This design was run with a modified .lib file in place of the original IHP SG13G2 PDK's. Gate delays, capacitances and power were changed (see the excerpt below), so these are not the results of the original IHP SG13G2. The PDK's .lef, .gds and wire RC files are unchanged.

==> config.mk <==
export PLATFORM = ihp-sg13g2
export DESIGN_NAME = ex_stage_flat
export DESIGN_NICKNAME = d
export VERILOG_FILES = /design/src/rtl/ex_stage_pkg.sv /design/src/rtl/ex_stage_if.sv /design/src/rtl/ex_stage_mul_iter.sv /design/src/rtl/ex_stage.sv /design/src/flat_wrapper.sv
export SDC_FILE = /design/constraint.sdc
export NUM_CORES = 2
export LEC_CHECK = 0
export BUFFER_PORTS_ARGS = -buffer_cell sg13g2_buf_2
export CORE_UTILIZATION = 50
export CTS_BUF_LIST = sg13g2_buf_16
export DETAILED_ROUTE_END_ITERATION = 10
export LIB_FILES = /design/modified/sg13g2_stdcell_typ_1p20V_25C.lib
export PLACE_DENSITY = 0.7
export SLEW_MARGIN = 40
export SYNTH_ARGS = -nofsm -noshare
export SYNTH_HDL_FRONTEND = slang
export SYNTH_SLANG_ARGS = --single-unit
==> constraint.sdc <==
create_clock -name clk -period 3.63 [get_ports clk]
set_clock_uncertainty 0.15 [all_clocks]
set_input_delay 0.1815 -clock clk [delete_from_list [all_inputs] [get_ports clk]]
set_output_delay 0.1815 -clock clk [all_outputs]
set_load 0.1 [all_outputs]
==> src/rtl/ex_stage_pkg.sv <==
// ex_stage_pkg: control-bit positions, ALUOp codes, opcodes, FSM encoding and forwarding helper for the execute stage
package ex_stage_pkg;
    localparam int C_REG2LOC = 8;
    localparam int C_ALUSRC  = 7;
    localparam int C_WB_HI   = 6;
    localparam int C_WB_LO   = 2;

    localparam logic [1:0] ALUOP_ADD   = 2'b00;
    localparam logic [1:0] ALUOP_PASS  = 2'b01;
    localparam logic [1:0] ALUOP_RTYPE = 2'b10;

    localparam logic [10:0] OP_ADD = 11'b10001011000;
    localparam logic [10:0] OP_SUB = 11'b11001011000;
    localparam logic [10:0] OP_AND = 11'b10001010000;
    localparam logic [10:0] OP_ORR = 11'b10101010000;
    localparam logic [10:0] OP_MUL = 11'b10011011000;

    localparam logic [4:0] XZR = 5'd31;

    typedef enum logic {
        IDLE = 1'b0,
        BUSY = 1'b1
    } state_t;

    // EX/MEM result wins over MEM/WB; XZR always reads as its register-file value
    function automatic logic [63:0] fwd(
        input logic [4:0]  src,
        input logic [63:0] reg_val,
        input logic        ex_we,
        input logic [4:0]  ex_rd,
        input logic [63:0] ex_val,
        input logic        wb_we,
        input logic [4:0]  wb_rd,
        input logic [63:0] wb_val
    );
        return (src != XZR && ex_we && ex_rd == src) ? ex_val :
               (src != XZR && wb_we && wb_rd == src) ? wb_val : reg_val;
    endfunction
endpackage

==> src/rtl/ex_stage_if.sv <==
// ex_stage_if: ID/EX inputs, forwarding sources, hazard controls and EX/MEM outputs of the execute stage
interface ex_stage_if;
    logic [8:0]  ctrl_in;
    logic [63:0] pc_in;
    logic [63:0] rd_data_1_in;
    logic [63:0] rd_data_2_in;
    logic [63:0] sign_extend_in;
    logic [10:0] opcode_in;
    logic [4:0]  rn_in;
    logic [4:0]  rm_in;
    logic [4:0]  rd_in;
    logic        exmem_regwrite;
    logic        memwb_regwrite;
    logic [4:0]  exmem_rd;
    logic [4:0]  memwb_rd;
    logic [63:0] exmem_data;
    logic [63:0] memwb_data;
    logic        flush_in;
    logic        stall_out;
    logic [4:0]  ctrl_out;
    logic [63:0] alu_result_out;
    logic [63:0] wr_data_out;
    logic [63:0] branch_target_out;
    logic        zero_out;
    logic [4:0]  rd_out;

    modport master (
        output ctrl_in, pc_in, rd_data_1_in, rd_data_2_in, sign_extend_in, opcode_in,
               rn_in, rm_in, rd_in, exmem_regwrite, memwb_regwrite, exmem_rd, memwb_rd,
               exmem_data, memwb_data, flush_in,
        input  stall_out, ctrl_out, alu_result_out, wr_data_out, branch_target_out, zero_out, rd_out
    );

    modport slave (
        input  ctrl_in, pc_in, rd_data_1_in, rd_data_2_in, sign_extend_in, opcode_in,
               rn_in, rm_in, rd_in, exmem_regwrite, memwb_regwrite, exmem_rd, memwb_rd,
               exmem_data, memwb_data, flush_in,
        output stall_out, ctrl_out, alu_result_out, wr_data_out, branch_target_out, zero_out, rd_out
    );
endinterface

==> src/rtl/ex_stage_mul_iter.sv <==
// ex_stage_mul_iter: shift-add multiplier retiring MUL_BITS multiplier bits per cycle, low 64 product bits
module ex_stage_mul_iter #(
    parameter int MUL_BITS = 1
) (
    input  logic        clk,
    input  logic        rst_n,
    input  logic        start,
    input  logic        abort,
    input  logic [63:0] a,
    input  logic [63:0] b,
    output logic        busy,
    output logic        done,
    output logic [63:0] product
);
    localparam int N  = 64 / MUL_BITS;
    localparam int CW = $clog2(N);

    logic [63:0]   mcand, mplier, acc;
    logic [CW-1:0] cnt;

    function automatic logic [63:0] step(input logic [63:0] acc_in, input logic [63:0] mc, input logic [63:0] mp);
        logic [63:0] s;
        s = acc_in;
        for (int i = 0; i < MUL_BITS; i++)
            if (mp[i]) s = s + (mc << i);
        return s;
    endfunction

    assign done    = busy && cnt == '0;
    assign product = acc;

    // The first partial product is taken at start, so the last one lands as cnt reaches zero
    always_ff @(posedge clk or negedge rst_n) begin
        if (!rst_n) begin
            busy   <= 1'b0;
            cnt    <= '0;
            acc    <= '0;
            mcand  <= '0;
            mplier <= '0;
        end else if (abort) begin
            busy <= 1'b0;
            cnt  <= '0;
        end else if (start) begin
            busy   <= 1'b1;
            cnt    <= CW'(N - 1);
            acc    <= step('0, a, b);
            mcand  <= a << MUL_BITS;
            mplier <= b >> MUL_BITS;
        end else if (busy) begin
            if (cnt == '0) begin
                busy <= 1'b0;
            end else begin
                cnt    <= cnt - 1'b1;
                acc    <= step(acc, mcand, mplier);
                mcand  <= mcand << MUL_BITS;
                mplier <= mplier >> MUL_BITS;
            end
        end
    end
endmodule

==> src/rtl/ex_stage.sv <==
// ex_stage: LEGv8 execute stage with forwarding, ALU, branch adder, iterative MUL sequencer and EX/MEM register
module ex_stage
    import ex_stage_pkg::*;
#(
    parameter int MUL_BITS = 1
) (
    input logic       clk,
    input logic       rst_n,
    ex_stage_if.slave bus
);
    state_t      state, state_nxt;
    logic [63:0] a, b, alu_b, rtype_res, alu_res, product, res;
    logic [63:0] hold_pc, hold_se, hold_b;
    logic [4:0]  hold_ctrl, hold_rd;
    logic [1:0]  aluop;
    logic        is_mul, mul_start, mul_busy, mul_done, load, sel_hold;
    logic        unused_reg2loc;

    assign unused_reg2loc = bus.ctrl_in[C_REG2LOC];

    assign a = fwd(bus.rn_in, bus.rd_data_1_in, bus.exmem_regwrite, bus.exmem_rd, bus.exmem_data,
                   bus.memwb_regwrite, bus.memwb_rd, bus.memwb_data);
    assign b = fwd(bus.rm_in, bus.rd_data_2_in, bus.exmem_regwrite, bus.exmem_rd, bus.exmem_data,
                   bus.memwb_regwrite, bus.memwb_rd, bus.memwb_data);

    assign aluop     = bus.ctrl_in[1:0];
    assign alu_b     = bus.ctrl_in[C_ALUSRC] ? bus.sign_extend_in : b;
    assign is_mul    = aluop == ALUOP_RTYPE && bus.opcode_in == OP_MUL;
    assign rtype_res = bus.opcode_in == OP_ADD ? a + alu_b :
                       bus.opcode_in == OP_SUB ? a - alu_b :
                       bus.opcode_in == OP_AND ? a & alu_b :
                       bus.opcode_in == OP_ORR ? a | alu_b : '0;
    assign alu_res   = aluop == ALUOP_ADD   ? a + alu_b :
                       aluop == ALUOP_PASS  ? alu_b :
                       aluop == ALUOP_RTYPE ? rtype_res : '0;

    assign sel_hold = state == BUSY;
    assign res      = sel_hold ? product : alu_res;

    ex_stage_mul_iter #(.MUL_BITS(MUL_BITS)) u_mul (
        .clk     (clk),
        .rst_n   (rst_n),
        .start   (mul_start),
        .abort   (bus.flush_in),
        .a       (a),
        .b       (b),
        .busy    (mul_busy),
        .done    (mul_done),
        .product (product)
    );

    // Sequencer: flush overrides everything; a MUL stalls upstream until its product is ready
    always_comb begin
        state_nxt     = state;
        mul_start     = 1'b0;
        load          = 1'b0;
        bus.stall_out = 1'b0;
        if (bus.flush_in) begin
            state_nxt = IDLE;
        end else if (state == IDLE) begin
            load          = !is_mul;
            mul_start     = is_mul;
            bus.stall_out = is_mul && rst_n;
            state_nxt     = is_mul ? BUSY : IDLE;
        end else begin
            load          = mul_done;
            bus.stall_out = mul_busy && !mul_done;
            state_nxt     = mul_done ? IDLE : BUSY;
        end
    end

    // Sequencer state register
    always_ff @(posedge clk or negedge rst_n) begin
        if (!rst_n) state <= IDLE;
        else        state <= state_nxt;
    end

    // Keep the MUL's own context because ID/EX moves on while the product is built
    always_ff @(posedge clk or negedge rst_n) begin
        if (!rst_n) begin
            hold_ctrl <= '0;
            hold_rd   <= '0;
            hold_pc   <= '0;
            hold_se   <= '0;
            hold_b    <= '0;
        end else if (mul_start) begin
            hold_ctrl <= bus.ctrl_in[C_WB_HI:C_WB_LO];
            hold_rd   <= bus.rd_in;
            hold_pc   <= bus.pc_in;
            hold_se   <= bus.sign_extend_in;
            hold_b    <= b;
        end
    end

    // EX/MEM register: a bubble clears only the control bits and leaves data untouched
    always_ff @(posedge clk or negedge rst_n) begin
        if (!rst_n) begin
            bus.ctrl_out          <= '0;
            bus.alu_result_out    <= '0;
            bus.wr_data_out       <= '0;
            bus.branch_target_out <= '0;
            bus.zero_out          <= 1'b0;
            bus.rd_out            <= '0;
        end else begin
            bus.ctrl_out <= !load ? '0 : sel_hold ? hold_ctrl : bus.ctrl_in[C_WB_HI:C_WB_LO];
            if (load) begin
                bus.alu_result_out    <= res;
                bus.zero_out          <= res == '0;
                bus.wr_data_out       <= sel_hold ? hold_b : b;
                bus.rd_out            <= sel_hold ? hold_rd : bus.rd_in;
                bus.branch_target_out <= (sel_hold ? hold_pc : bus.pc_in) +
                                         ((sel_hold ? hold_se : bus.sign_extend_in) << 2);
            end
        end
    end
endmodule

==> src/flat_wrapper.sv <==
// flat-port wrapper written by rule: the top's interface ports become plain ports
module ex_stage_flat import ex_stage_pkg::*;
#(
    parameter int MUL_BITS = 1
)
  (clk, rst_n, bus_ctrl_in, bus_pc_in, bus_rd_data_1_in, bus_rd_data_2_in, bus_sign_extend_in, bus_opcode_in, bus_rn_in, bus_rm_in, bus_rd_in, bus_exmem_regwrite, bus_memwb_regwrite, bus_exmem_rd, bus_memwb_rd, bus_exmem_data, bus_memwb_data, bus_flush_in, bus_stall_out, bus_ctrl_out, bus_alu_result_out, bus_wr_data_out, bus_branch_target_out, bus_zero_out, bus_rd_out);
  ex_stage_if bus_i ();
  input logic clk;
  input logic rst_n;
  input wire logic [$bits(bus_i.ctrl_in)-1:0] bus_ctrl_in;
  input wire logic [$bits(bus_i.pc_in)-1:0] bus_pc_in;
  input wire logic [$bits(bus_i.rd_data_1_in)-1:0] bus_rd_data_1_in;
  input wire logic [$bits(bus_i.rd_data_2_in)-1:0] bus_rd_data_2_in;
  input wire logic [$bits(bus_i.sign_extend_in)-1:0] bus_sign_extend_in;
  input wire logic [$bits(bus_i.opcode_in)-1:0] bus_opcode_in;
  input wire logic [$bits(bus_i.rn_in)-1:0] bus_rn_in;
  input wire logic [$bits(bus_i.rm_in)-1:0] bus_rm_in;
  input wire logic [$bits(bus_i.rd_in)-1:0] bus_rd_in;
  input wire logic [$bits(bus_i.exmem_regwrite)-1:0] bus_exmem_regwrite;
  input wire logic [$bits(bus_i.memwb_regwrite)-1:0] bus_memwb_regwrite;
  input wire logic [$bits(bus_i.exmem_rd)-1:0] bus_exmem_rd;
  input wire logic [$bits(bus_i.memwb_rd)-1:0] bus_memwb_rd;
  input wire logic [$bits(bus_i.exmem_data)-1:0] bus_exmem_data;
  input wire logic [$bits(bus_i.memwb_data)-1:0] bus_memwb_data;
  input wire logic [$bits(bus_i.flush_in)-1:0] bus_flush_in;
  output wire logic [$bits(bus_i.stall_out)-1:0] bus_stall_out;
  output wire logic [$bits(bus_i.ctrl_out)-1:0] bus_ctrl_out;
  output wire logic [$bits(bus_i.alu_result_out)-1:0] bus_alu_result_out;
  output wire logic [$bits(bus_i.wr_data_out)-1:0] bus_wr_data_out;
  output wire logic [$bits(bus_i.branch_target_out)-1:0] bus_branch_target_out;
  output wire logic [$bits(bus_i.zero_out)-1:0] bus_zero_out;
  output wire logic [$bits(bus_i.rd_out)-1:0] bus_rd_out;
  assign bus_i.ctrl_in = bus_ctrl_in;
  assign bus_i.pc_in = bus_pc_in;
  assign bus_i.rd_data_1_in = bus_rd_data_1_in;
  assign bus_i.rd_data_2_in = bus_rd_data_2_in;
  assign bus_i.sign_extend_in = bus_sign_extend_in;
  assign bus_i.opcode_in = bus_opcode_in;
  assign bus_i.rn_in = bus_rn_in;
  assign bus_i.rm_in = bus_rm_in;
  assign bus_i.rd_in = bus_rd_in;
  assign bus_i.exmem_regwrite = bus_exmem_regwrite;
  assign bus_i.memwb_regwrite = bus_memwb_regwrite;
  assign bus_i.exmem_rd = bus_exmem_rd;
  assign bus_i.memwb_rd = bus_memwb_rd;
  assign bus_i.exmem_data = bus_exmem_data;
  assign bus_i.memwb_data = bus_memwb_data;
  assign bus_i.flush_in = bus_flush_in;
  assign bus_stall_out = bus_i.stall_out;
  assign bus_ctrl_out = bus_i.ctrl_out;
  assign bus_alu_result_out = bus_i.alu_result_out;
  assign bus_wr_data_out = bus_i.wr_data_out;
  assign bus_branch_target_out = bus_i.branch_target_out;
  assign bus_zero_out = bus_i.zero_out;
  assign bus_rd_out = bus_i.rd_out;
  ex_stage #(.MUL_BITS(MUL_BITS)) u_core (.clk(clk), .rst_n(rst_n), .bus(bus_i));
endmodule
==> ihp-sg13g2_excerpts/config.mk <==
# From ihp-sg13g2/config.mk (excerpt)
# The design's config.mk overrides what is set with ?=.
export DONT_USE_CELLS += \
sg13g2_lgcp_1 \
sg13g2_sighold \
sg13g2_slgcp_1 \
sg13g2_dfrbp_2
export IO_PLACER_V ?= Metal2
export IO_PLACER_H ?= Metal3
export MIN_ROUTING_LAYER    ?= Metal2
export MAX_ROUTING_LAYER    ?= Metal5
==> ihp-sg13g2_excerpts/tech.lef <==
# From ihp-sg13g2/lef/sg13g2_tech.lef (excerpt)
LAYER Metal1
  TYPE ROUTING ;
  DIRECTION HORIZONTAL ;
  PITCH 0.42 ;
  WIDTH 0.16 ;
END Metal1
LAYER Metal2
  TYPE ROUTING ;
  DIRECTION VERTICAL ;
  PITCH 0.48 ;
  WIDTH 0.20 ;
END Metal2
LAYER Metal3
  TYPE ROUTING ;
  DIRECTION HORIZONTAL ;
  PITCH 0.42 ;
  WIDTH 0.20 ;
END Metal3
LAYER Metal4
  TYPE ROUTING ;
  DIRECTION VERTICAL ;
  PITCH 0.48 ;
  WIDTH 0.20 ;
END Metal4
LAYER Metal5
  TYPE ROUTING ;
  DIRECTION HORIZONTAL ;
  PITCH 0.42 ;
  WIDTH 0.20 ;
END Metal5
# From ihp-sg13g2/lef/sg13g2_stdcell.lef (excerpt)
SITE CoreSite
  CLASS CORE ;
  SIZE 0.48 BY 3.78 ;
END CoreSite
==> ihp-sg13g2_excerpts/setRC.tcl <==
# From ihp-sg13g2/setRC.tcl (excerpt)
# Resistance in kohm and capacitance in pF, per um of wire. Final timing uses extracted values instead.
set_layer_rc -layer Metal2 -resistance 2.53519E-03 -capacitance 1.69121E-04
set_layer_rc -layer Metal3 -resistance 1.54329E-03 -capacitance 1.82832E-04
set_layer_rc -layer Metal4 -resistance 6.31424E-04 -capacitance 1.66454E-04
set_layer_rc -layer Metal5 -resistance 6.84051E-04 -capacitance 8.57431E-05
set_wire_rc -signal -resistance 2.07259E-03 -capacitance 1.73072E-04
set_wire_rc -clock -resistance 2.48603E-03 -capacitance 1.44812E-04
==> ihp-sg13g2_excerpts/modified/cells.lib <==
/* modified .lib: these are not the original PDK's values */
/* An excerpt, not the whole library; the values are the modified ones that the flow read. It holds,
   for a selection of cell families, the type with the most total area after synthesis. It also
   covers part of the worst setup path after synthesis. Some of that path's arcs have their delay
   table, with only the index points near the path's slews and loads. Where several tables fit an
   arc's edges, the slowest sets its delay; tables that set no delay on this path are left out.
   Further tables are examples, with their first few index points only. Everything else is left out.
   */
/* /design/modified/sg13g2_stdcell_typ_1p20V_25C.lib (modified) */
library (sg13g2_stdcell_typ_1p20V_25C) {
  delay_model : table_lookup;
  capacitive_load_unit (1,pf);
  leakage_power_unit : "1pW";
  time_unit : "1ns";
  voltage_unit : "1V";
  input_threshold_pct_fall : 50;
  input_threshold_pct_rise : 50;
  nom_voltage : 1.2;
  output_threshold_pct_fall : 50;
  output_threshold_pct_rise : 50;
  slew_lower_threshold_pct_fall : 20;
  slew_lower_threshold_pct_rise : 20;
  slew_upper_threshold_pct_fall : 80;
  slew_upper_threshold_pct_rise : 80;
  power_lut_template (POWER_7x7ds1) {
    variable_1 : input_transition_time;
    variable_2 : total_output_net_capacitance;
  }
  lu_table_template (TIMING_DELAY_7x7ds1) {
    variable_1 : input_net_transition;
    variable_2 : total_output_net_capacitance;
  }
  power_lut_template (passive_POWER_7x1ds1) {
    variable_1 : input_transition_time;
  }
  cell (sg13g2_a21oi_1) {
    area : 9.072;
    cell_leakage_power : 217.506;
    pin (Y) {
      direction : "output";
      function : "!((A1*A2)+B1)";
      timing () {
        related_pin : "A2";
        timing_sense : negative_unate;
        timing_type : combinational;
        cell_rise (TIMING_DELAY_7x7ds1) {
          index_1 ("0.0186, 0.0966, 0.174");
          index_2 ("0.001, 0.0234");
          values ( \
            "0.0434069, 0.147296", \
            "0.0656684, 0.173513", \
            "0.0791074, 0.195506" \
          );
        }
      }
    }
    pin (A1) {
      direction : "input";
      capacitance : 0.00232072;
    }
    pin (A2) {
      direction : "input";
      capacitance : 0.00234811;
    }
    pin (B1) {
      direction : "input";
      capacitance : 0.00221628;
    }
  }
  cell (sg13g2_and2_1) {
    area : 9.072;
    cell_leakage_power : 203.663;
    pin (X) {
      direction : "output";
      function : "(A*B)";
    }
    pin (A) {
      direction : "input";
      capacitance : 0.00183064;
    }
    pin (B) {
      direction : "input";
      capacitance : 0.00182601;
    }
  }
  cell (sg13g2_and3_1) {
    area : 12.7008;
    pin (X) {
      direction : "output";
      function : "(A*B*C)";
      timing () {
        related_pin : "C";
        timing_sense : positive_unate;
        timing_type : combinational;
        cell_rise (TIMING_DELAY_7x7ds1) {
          index_1 ("0.0186, 0.0966");
          index_2 ("0.001, 0.0234");
          values ( \
            "0.111203, 0.19259", \
            "0.14256, 0.224652" \
          );
        }
      }
    }
    pin (A) {
      direction : "input";
      capacitance : 0.00182572;
    }
    pin (B) {
      direction : "input";
      capacitance : 0.00181038;
    }
    pin (C) {
      direction : "input";
      capacitance : 0.00181619;
    }
  }
  cell (sg13g2_buf_1) {
    area : 7.2576;
    cell_leakage_power : 228.356;
    pin (X) {
      direction : "output";
      function : "A";
      internal_power () {
        related_pin : "A";
        rise_power (POWER_7x7ds1) {
          index_1 ("0.0186, 0.0966, 0.174");
          index_2 ("0.001, 0.0234");
          values ( \
            "0.00320008, 0.00342968", \
            "0.00304811, 0.0032363", \
            "0.00306938, 0.00320744" \
          );
        }
      }
    }
    pin (A) {
      direction : "input";
      capacitance : 0.00190125;
    }
  }
  cell (sg13g2_buf_4) {
    area : 14.5152;
    pin (X) {
      direction : "output";
      function : "A";
      timing () {
        related_pin : "A";
        timing_sense : positive_unate;
        timing_type : combinational;
        cell_fall (TIMING_DELAY_7x7ds1) {
          index_1 ("0.0186, 0.0966, 0.174");
          index_2 ("0.001, 0.0936");
          values ( \
            "0.0555757, 0.112715", \
            "0.0888621, 0.146899", \
            "0.110827, 0.170721" \
          );
        }
      }
    }
    pin (A) {
      direction : "input";
      capacitance : 0.00310981;
    }
  }
  cell (sg13g2_dfrbpq_1) {
    area : 48.9888;
    cell_leakage_power : 1363.08;
    pin (Q) {
      direction : "output";
      function : "IQ";
      timing () {
        related_pin : "CLK";
        timing_sense : non_unate;
        timing_type : rising_edge;
        cell_rise (TIMING_DELAY_7x7ds1) {
          index_1 ("0.0186, 0.0966, 0.174");
          index_2 ("0.001, 0.0234, 0.039");
          values ( \
            "0.156312, 0.221556, 0.264872", \
            "0.193883, 0.259702, 0.303134", \
            "0.219552, 0.28525, 0.328671" \
          );
        }
      }
    }
    pin (CLK) {
      direction : "input";
      capacitance : 0.00271429;
      internal_power () {
        rise_power (passive_POWER_7x1ds1) {
          index_1 ("0.0186, 0.0966");
          values ( \
            "0.00806416, 0.00778216" \
          );
        }
      }
    }
    pin (D) {
      direction : "input";
      capacitance : 0.00139123;
    }
    pin (RESET_B) {
      direction : "input";
      capacitance : 0.00498493;
    }
    ff (IQ,IQN) {
      clear : "RESET_B'";
      clocked_on : "CLK";
      next_state : "D";
    }
  }
  cell (sg13g2_inv_1) {
    area : 5.4432;
    cell_leakage_power : 136.087;
    pin (Y) {
      direction : "output";
      function : "!(A)";
      timing () {
        related_pin : "A";
        timing_sense : negative_unate;
        timing_type : combinational;
        cell_rise (TIMING_DELAY_7x7ds1) {
          index_1 ("0.0186, 0.0966");
          index_2 ("0.001, 0.0234, 0.039");
          values ( \
            "0.0154235, 0.0636727, 0.0961028", \
            "0.0298751, 0.0955342, 0.129256" \
          );
        }
      }
    }
    pin (A) {
      direction : "input";
      capacitance : 0.00206456;
    }
  }
  cell (sg13g2_mux2_1) {
    area : 18.144;
    cell_leakage_power : 689.749;
    pin (X) {
      direction : "output";
      function : "(!S*A0)+(S*A1)";
    }
    pin (A0) {
      direction : "input";
      capacitance : 0.00289177;
    }
    pin (A1) {
      direction : "input";
      capacitance : 0.00299999;
    }
    pin (S) {
      direction : "input";
      capacitance : 0.00525232;
    }
  }
  cell (sg13g2_mux2_2) {
    area : 19.9584;
    pin (X) {
      direction : "output";
      function : "(!S*A0)+(S*A1)";
      timing () {
        related_pin : "S";
        timing_sense : positive_unate;
        timing_type : combinational;
        when : "(!A0 * A1)";
        cell_rise (TIMING_DELAY_7x7ds1) {
          index_1 ("0.0966, 0.174");
          index_2 ("0.001, 0.0468");
          values ( \
            "0.137191, 0.221699", \
            "0.164974, 0.251058" \
          );
        }
      }
    }
    pin (A0) {
      direction : "input";
      capacitance : 0.00288296;
    }
    pin (A1) {
      direction : "input";
      capacitance : 0.00299028;
    }
    pin (S) {
      direction : "input";
      capacitance : 0.00524387;
    }
  }
  cell (sg13g2_nand2_1) {
    area : 7.2576;
    cell_leakage_power : 189.302;
    pin (Y) {
      direction : "output";
      function : "!(A*B)";
    }
    pin (A) {
      direction : "input";
      capacitance : 0.00227988;
    }
    pin (B) {
      direction : "input";
      capacitance : 0.00235271;
    }
  }
  cell (sg13g2_nand4_1) {
    area : 10.8864;
    pin (Y) {
      direction : "output";
      function : "!(A*B*C*D)";
      timing () {
        related_pin : "A";
        timing_sense : negative_unate;
        timing_type : combinational;
        cell_rise (TIMING_DELAY_7x7ds1) {
          index_1 ("0.0186, 0.0966, 0.174");
          index_2 ("0.001, 0.0234");
          values ( \
            "0.0253466, 0.0843997", \
            "0.0488485, 0.124618", \
            "0.0605166, 0.15669" \
          );
        }
      }
    }
    pin (A) {
      direction : "input";
      capacitance : 0.00226811;
    }
    pin (B) {
      direction : "input";
      capacitance : 0.00237817;
    }
    pin (C) {
      direction : "input";
      capacitance : 0.00239297;
    }
    pin (D) {
      direction : "input";
      capacitance : 0.00236948;
    }
  }
  cell (sg13g2_nor2_1) {
    area : 7.2576;
    cell_leakage_power : 173.31;
    pin (Y) {
      direction : "output";
      function : "!(A+B)";
    }
    pin (A) {
      direction : "input";
      capacitance : 0.00243254;
    }
    pin (B) {
      direction : "input";
      capacitance : 0.00233525;
    }
  }
  cell (sg13g2_nor4_2) {
    area : 21.7728;
    pin (Y) {
      direction : "output";
      function : "!(A+B+C+D)";
      timing () {
        related_pin : "D";
        timing_sense : negative_unate;
        timing_type : combinational;
        cell_rise (TIMING_DELAY_7x7ds1) {
          index_1 ("0.0186, 0.0966");
          index_2 ("0.001, 0.0468");
          values ( \
            "0.0429635, 0.234541", \
            "0.0597107, 0.252216" \
          );
        }
      }
    }
    pin (A) {
      direction : "input";
      capacitance : 0.0046071;
    }
    pin (B) {
      direction : "input";
      capacitance : 0.00457373;
    }
    pin (C) {
      direction : "input";
      capacitance : 0.00453765;
    }
    pin (D) {
      direction : "input";
      capacitance : 0.00442718;
    }
  }
  cell (sg13g2_o21ai_1) {
    area : 9.072;
    cell_leakage_power : 212.755;
    pin (Y) {
      direction : "output";
      function : "!((A1+A2)*B1)";
      timing () {
        related_pin : "A1";
        timing_sense : negative_unate;
        timing_type : combinational;
        cell_rise (TIMING_DELAY_7x7ds1) {
          index_1 ("0.0186, 0.0966");
          index_2 ("0.001, 0.0234");
          values ( \
            "0.0808782, 0.270589", \
            "0.115371, 0.309799" \
          );
        }
      }
      internal_power () {
        related_pin : "B1";
        rise_power (POWER_7x7ds1) {
          index_1 ("0.0186, 0.0966, 0.174");
          index_2 ("0.001, 0.0234, 0.039");
          values ( \
            "0.00100116, 0.00130476, 0.00130026", \
            "0.000910496, 0.00116523, 0.00118827", \
            "0.000998151, 0.00107972, 0.00116032" \
          );
        }
      }
    }
    pin (A1) {
      direction : "input";
      capacitance : 0.0034727;
    }
    pin (A2) {
      direction : "input";
      capacitance : 0.00344082;
    }
    pin (B1) {
      direction : "input";
      capacitance : 0.00330592;
    }
  }
  cell (sg13g2_or2_1) {
    area : 9.072;
    cell_leakage_power : 278.046;
    pin (X) {
      direction : "output";
      function : "(A+B)";
      timing () {
        related_pin : "A";
        timing_sense : positive_unate;
        timing_type : combinational;
        cell_rise (TIMING_DELAY_7x7ds1) {
          index_1 ("0.0186, 0.0966");
          index_2 ("0.001, 0.0234");
          values ( \
            "0.0462207, 0.10032", \
            "0.0766949, 0.131223" \
          );
        }
      }
    }
    pin (A) {
      direction : "input";
      capacitance : 0.00239469;
    }
    pin (B) {
      direction : "input";
      capacitance : 0.00222821;
    }
  }
  cell (sg13g2_xnor2_1) {
    area : 14.5152;
    cell_leakage_power : 488.865;
    pin (Y) {
      direction : "output";
      function : "!(A^B)";
    }
    pin (A) {
      direction : "input";
      capacitance : 0.00421634;
    }
    pin (B) {
      direction : "input";
      capacitance : 0.00381623;
    }
  }
  cell (sg13g2_xor2_1) {
    area : 14.5152;
    pin (X) {
      direction : "output";
      function : "(A^B)";
      timing () {
        related_pin : "B";
        timing_sense : positive_unate;
        timing_type : combinational;
        when : "!A";
        cell_fall (TIMING_DELAY_7x7ds1) {
          index_1 ("0.0186, 0.0966");
          index_2 ("0.001, 0.0234");
          values ( \
            "0.0825838, 0.144714", \
            "0.114422, 0.178025" \
          );
        }
      }
    }
    pin (A) {
      direction : "input";
      capacitance : 0.00430895;
    }
    pin (B) {
      direction : "input";
      capacitance : 0.00385171;
    }
  }
}
(results with the modified .lib)
Cells and area after synthesis, for the excerpt's cell types
- cells by type (cell type ; number ; total area (µm²)):
    dfrbpq_1 ; 601 ; 29442.3
    o21ai_1 ; 983 ; 8917.8
    buf_1 ; 919 ; 6669.7
    nand2_1 ; 864 ; 6270.6
    a21oi_1 ; 606 ; 5497.6
    mux2_1 ; 278 ; 5044.0
    nor2_1 ; 565 ; 4100.5
    xnor2_1 ; 237 ; 3440.1
    xor2_1 ; 141 ; 2046.6
    and2_1 ; 205 ; 1859.8
    inv_1 ; 303 ; 1649.3
    buf_4 ; 89 ; 1291.9
    or2_1 ; 95 ; 861.8
    and3_1 ; 63 ; 800.2
    nand4_1 ; 57 ; 620.5
    nor4_2 ; 2 ; 43.5
    mux2_2 ; 1 ; 20.0
    other types (18) ; 1737 ; 19124.0
    all cells ; 7746 ; 97700.2

Cell delays on the worst setup path before layout
Ideal clock, no wire load.
- path kind: input to register
- input arrival: 0.1815 ns
- arc by arc (cell type ; timing arc ; edges ; slew at the input (ns) ; load (pF) ; arc delay (ns)):
    buf_8 ; A to X ; fall to fall ; 0.0000 ; 0.0100 ; 0.0510
    xor2_1 ; B to X ; fall to fall ; 0.0167 ; 0.0030 ; 0.0873
    buf_4 ; A to X ; fall to fall ; 0.0392 ; 0.0195 ; 0.0758
    nor4_2 ; D to Y ; fall to rise ; 0.0271 ; 0.0073 ; 0.0712
    buf_8 ; A to X ; rise to rise ; 0.0860 ; 0.0240 ; 0.0869
    nand2_2 ; B to Y ; rise to fall ; 0.0254 ; 0.0071 ; 0.0456
    buf_8 ; A to X ; fall to fall ; 0.0346 ; 0.0487 ; 0.0779
    buf_8 ; A to X ; fall to fall ; 0.0303 ; 0.0462 ; 0.0753
    mux2_1 ; S to X ; fall to fall ; 0.0294 ; 0.0044 ; 0.1324
    a21oi_1 ; A2 to Y ; fall to rise ; 0.0420 ; 0.0113 ; 0.0983
    and3_1 ; C to X ; rise to rise ; 0.0951 ; 0.0073 ; 0.1651
    buf_8 ; A to X ; rise to rise ; 0.0546 ; 0.0154 ; 0.0703
    [6 not listed] ; -- ; -- ; -- ; -- ; --
    nand4_1 ; A to Y ; fall to rise ; 0.0384 ; 0.0022 ; 0.0348
    buf_2 ; A to X ; rise to rise ; 0.0329 ; 0.0068 ; 0.0639
    nand4_1 ; C to Y ; rise to fall ; 0.0238 ; 0.0040 ; 0.0977
    and3_1 ; C to X ; fall to fall ; 0.0811 ; 0.0030 ; 0.1136
    buf_4 ; A to X ; fall to fall ; 0.0256 ; 0.0104 ; 0.0644
    o21ai_1 ; A1 to Y ; fall to rise ; 0.0209 ; 0.0034 ; 0.1022
    o21ai_1 ; B1 to Y ; rise to fall ; 0.0889 ; 0.0086 ; 0.1056
    o21ai_1 ; A2 to Y ; fall to rise ; 0.0872 ; 0.0053 ; 0.1399
    mux2_2 ; S to X ; rise to rise ; 0.1174 ; 0.0037 ; 0.1496
    and4_1 ; C to X ; rise to rise ; 0.0334 ; 0.0025 ; 0.1582
    nand4_1 ; D to Y ; rise to fall ; 0.0410 ; 0.0032 ; 0.1007
    o21ai_1 ; A2 to Y ; fall to rise ; 0.0768 ; 0.0014 ; 0.1007
- arrival time: 2.9522 ns
- data required time: 3.3473 ns
- slack: 0.3951 ns

(results with the modified .lib)
==> flow_summary_export.csv <==
group,metric,value,unit
timing,drv_slew,0,
timing,rsz0062_at_grt,"true",
route,routed_wl,337000,um
timing,setup_viol,2,
setup_path,cp-end-kind,"register",
route,remaining_drc_errors,0,
min_path,whs_path_depth,3,
clock_tree,cts_buffers,93,
run_status,violations,"fanout limit, setup timing",
setup_path,reg2reg_slack,0.09,ns
final_layout,fillers,10600,
setup_path,path_max_fanout,8,
floorplan,fp.dieW,477,um
clock_tree,clk_pin_slew_worst_paths,0.02,ns
global_routing,grt_max_degree,17,
min_path,hold_end,"u_core.hold_se[0]",
floorplan,core_area,0.194,mm^2
route,wl_metal2,139000,um
floorplan,num_rows,116,
final_layout,multiInputGateArea,0.0567,mm^2
clock_tree,htree_levels,4,
min_path,min_path_type,"input pin to register",
setup_path,reg2reg_from,"u_core.sel_hold",
floorplan,die-height,477,um
synth,synth_ff_type,"dfrbpq_1",
setup_path,r2r_cells,20,
final_layout,seq_area,0.0294,mm^2
floorplan,initial_utilization,0.505,
setup_path,crit_slowest_cell,"nand4_1",
route,metal3_length,144000,um
synth,synth_commonest_cells,"o21ai_1, buf_1, nand2_1",
global_routing,grt_overflow,0,
synth,ys_seq_area_frac,0.301,
synth,syn_inst,7746,
route,highest_layer,"Metal5",
clock_tree,cts_tree,"done",
setup_path,worst_path_most_repeated_cell,"buf_2",
timing,fmax,262,MHz
place,dp_cells,9111,
global_routing,grt_pass1_vias,61100,
route,drt-initial-drc-count,7274,
timing,slew_headroom,0.698,
final_layout,nNetsFinal,9884,
route,avgViaCountPerCell,6.98,
flow_run,drv_cap,0,
final_layout,final_cells,9457,
clock_tree,clkLatencyLatePin,0.32,ns
pwr,ir_worst_vdd,0.00633,V
timing,fin_tns_setup,-0.240,ns
synth,synth_fp_nets,8180,
clock_tree,cts_sinks,601,
floorplan,io_pins,638,
run_status,status,"complete, but fails checks",
pwr,total_power,15800,uW
route,wl_metal4,49000,um
pwr,power.leakage,11.8,uW
place,gp_congestion,0.731,
timing,setup_slack,-0.190,ns
timing,worst_pin_slew,0.757,ns
global_routing,gr-usage-all-layers,0.183,
timing,whs,0.102,ns
min_path,worstHoldStart,"bus_sign_extend_in[0]",
global_routing,antenna_found_initial,2,
route,dr_total_vias,66100,
clock_tree,clock_path_buffers,3,
floorplan,die-area,0.228,mm^2
timing,drv_fanout,1,
synth,synthTopCellsByArea,"dfrbpq_1, o21ai_1, buf_1",
setup_path,startpoint_type,"input pin",
setup_path,crit_required,3.66,ns
global_routing,grt_pass1_wl,477000,um
route,wire_per_inst,35.6,um
route,antenna_left,0,
timing,hold_violations,0,
timing,final.period_utilization,1.05,
setup_path,path_class,"input pin to register",
clock_tree,clockRootBuffer,"buf_16",
synth,yosysMostFrequentCell,"o21ai_1",
timing,finalCriticalPeriod,3.82,ns
setup_path,cp.arrival,3.84,ns
place,port_buffers,636,
synth,avgSynthCellArea,12.6,um^2
synth,yosysUniqueCellTypes,35,
floorplan,tap-cell-count,0,
synth,ys_seq_elements,601,
synth,syn-cell-area,0.0977,mm^2
setup_path,regToRegEndpoint,"u_core.bus.zero_out",
final_layout,layout-drive-gt1-share,0.118,
final_layout,syn_to_final_growth,19.0,%
synth,yosys.area.top_type,"dfrbpq_1",
route,first_pass_iters,5,
setup_path,cpPeakStageDelay,0.22,ns
synth,yosysTopAreaCellShare,0.301,
pwr,p_per_area,136,mW/mm^2
synth,yosys_warnings,1,
place,post-dp-hpwl,280000,um
## layer usage
metal   up-vias  GRT usage
Metal5        -    0.00791
Metal4      283     0.0450
Metal3     4980      0.281
Metal2    30600      0.413
Metal1    30200          -
## where the power goes
part | internal [uW] | switching (uW)
clock network | 2180 | 2040
registers | 6800 | 127
logic | 1120 | 3550
## metrics by stage
step	worst slack, ns	util	cell area, um^2
after floorplan	0.395	-	97700
after global placement	-0.505	0.557	108000
after detailed placement	-0.497	0.557	108000
after CTS	-0.00594	0.592	115000
after global routing	-0.108	0.600	116000
final	-0.190	0.600	116000
## cells in the final DEF, fill, tap and decap left out, drive strengths merged, types with 208 or more instances in the layout
cell type,count
o21ai,983
nand2,867
nor3,208
inv,307
mux2,279
a21oi,606
xnor2,237
dfrbpq,601
a22oi,330
buf,2793
nor2,567
a21o,244
## state kept, by name (all words and copies together) (netlist names)
register and cells:
u_core.hold_ctrl 5, u_core.u_mul.mplier 63, u_core.sel_hold 1, u_core.u_mul.mcand 63, u_core.bus.zero_out 1, u_core.bus.branch_target_out 64, u_core.hold_pc 64, u_core.u_mul.busy 1
u_core.bus.wr_data_out 64, u_core.hold_rd 5, u_core.u_mul.cnt 6, u_core.hold_b 64, u_core.bus.alu_result_out 64, u_core.bus.rd_out 5, u_core.hold_se 62, u_core.bus.ctrl_out 5
u_core.u_mul.product 64
## layout make-up
type | count | share of cell area
Multi-Input combinational cell | 5616 | 0.488
Antenna cell | 1 | 0.0000468
Sequential cell | 601 | 0.253
Clock buffer | 97 | 0.0378
Inverter | 303 | 0.0142
Clock inverter | 4 | 0.000250
Timing Repair Buffer | 2835 | 0.207
## logic make-up (layout without fill, tap and decap cells)
family          after synthesis  after routing  share of synthesized area
simple gates               2618           2618                      0.226
xor+xnor                    378            378                     0.0562
flops                       601            601                      0.301
mux                         279            279                     0.0518
other cells                   0              1                          0
compound gates             2341           2341                      0.242
buf+inv                    1529           3239                      0.122
## worst max-delay path by stage
| stage | start | to |
|---|---|---|
| after floorplan | bus_rn_in[1] | u_core.bus.zero_out |
| after global placement | bus_rm_in[4] | u_core.bus.zero_out |
| after detailed placement | bus_rm_in[0] | u_core.bus.zero_out |
| after CTS | bus_rm_in[1] | u_core.bus.zero_out |
| after global routing | bus_memwb_rd[2] | u_core.bus.zero_out |
| final | bus_rm_in[3] | u_core.bus.zero_out |
## critical path: cells and delay by family
| kind | cells | cell delay (ns) |
|---|---|---|
| buffers and inverters | 10 | 0.90 |
| AND/OR/NAND/NOR | 10 | 1.34 |
| XOR/XNOR | 2 | 0.25 |
| AO/OA/AOI/OAI | 9 | 1.19 |
## timing repair
action	4_1_cts	5_1_grt
hold endpoints to repair	147	6
setup buffers	20	85
hold buffers	134	5
gates cloned	0	0
pin swaps	14	116
setup endpoints to repair	2	18
gates resized for setup	5	148
Power figures use the tool's default switching activity.
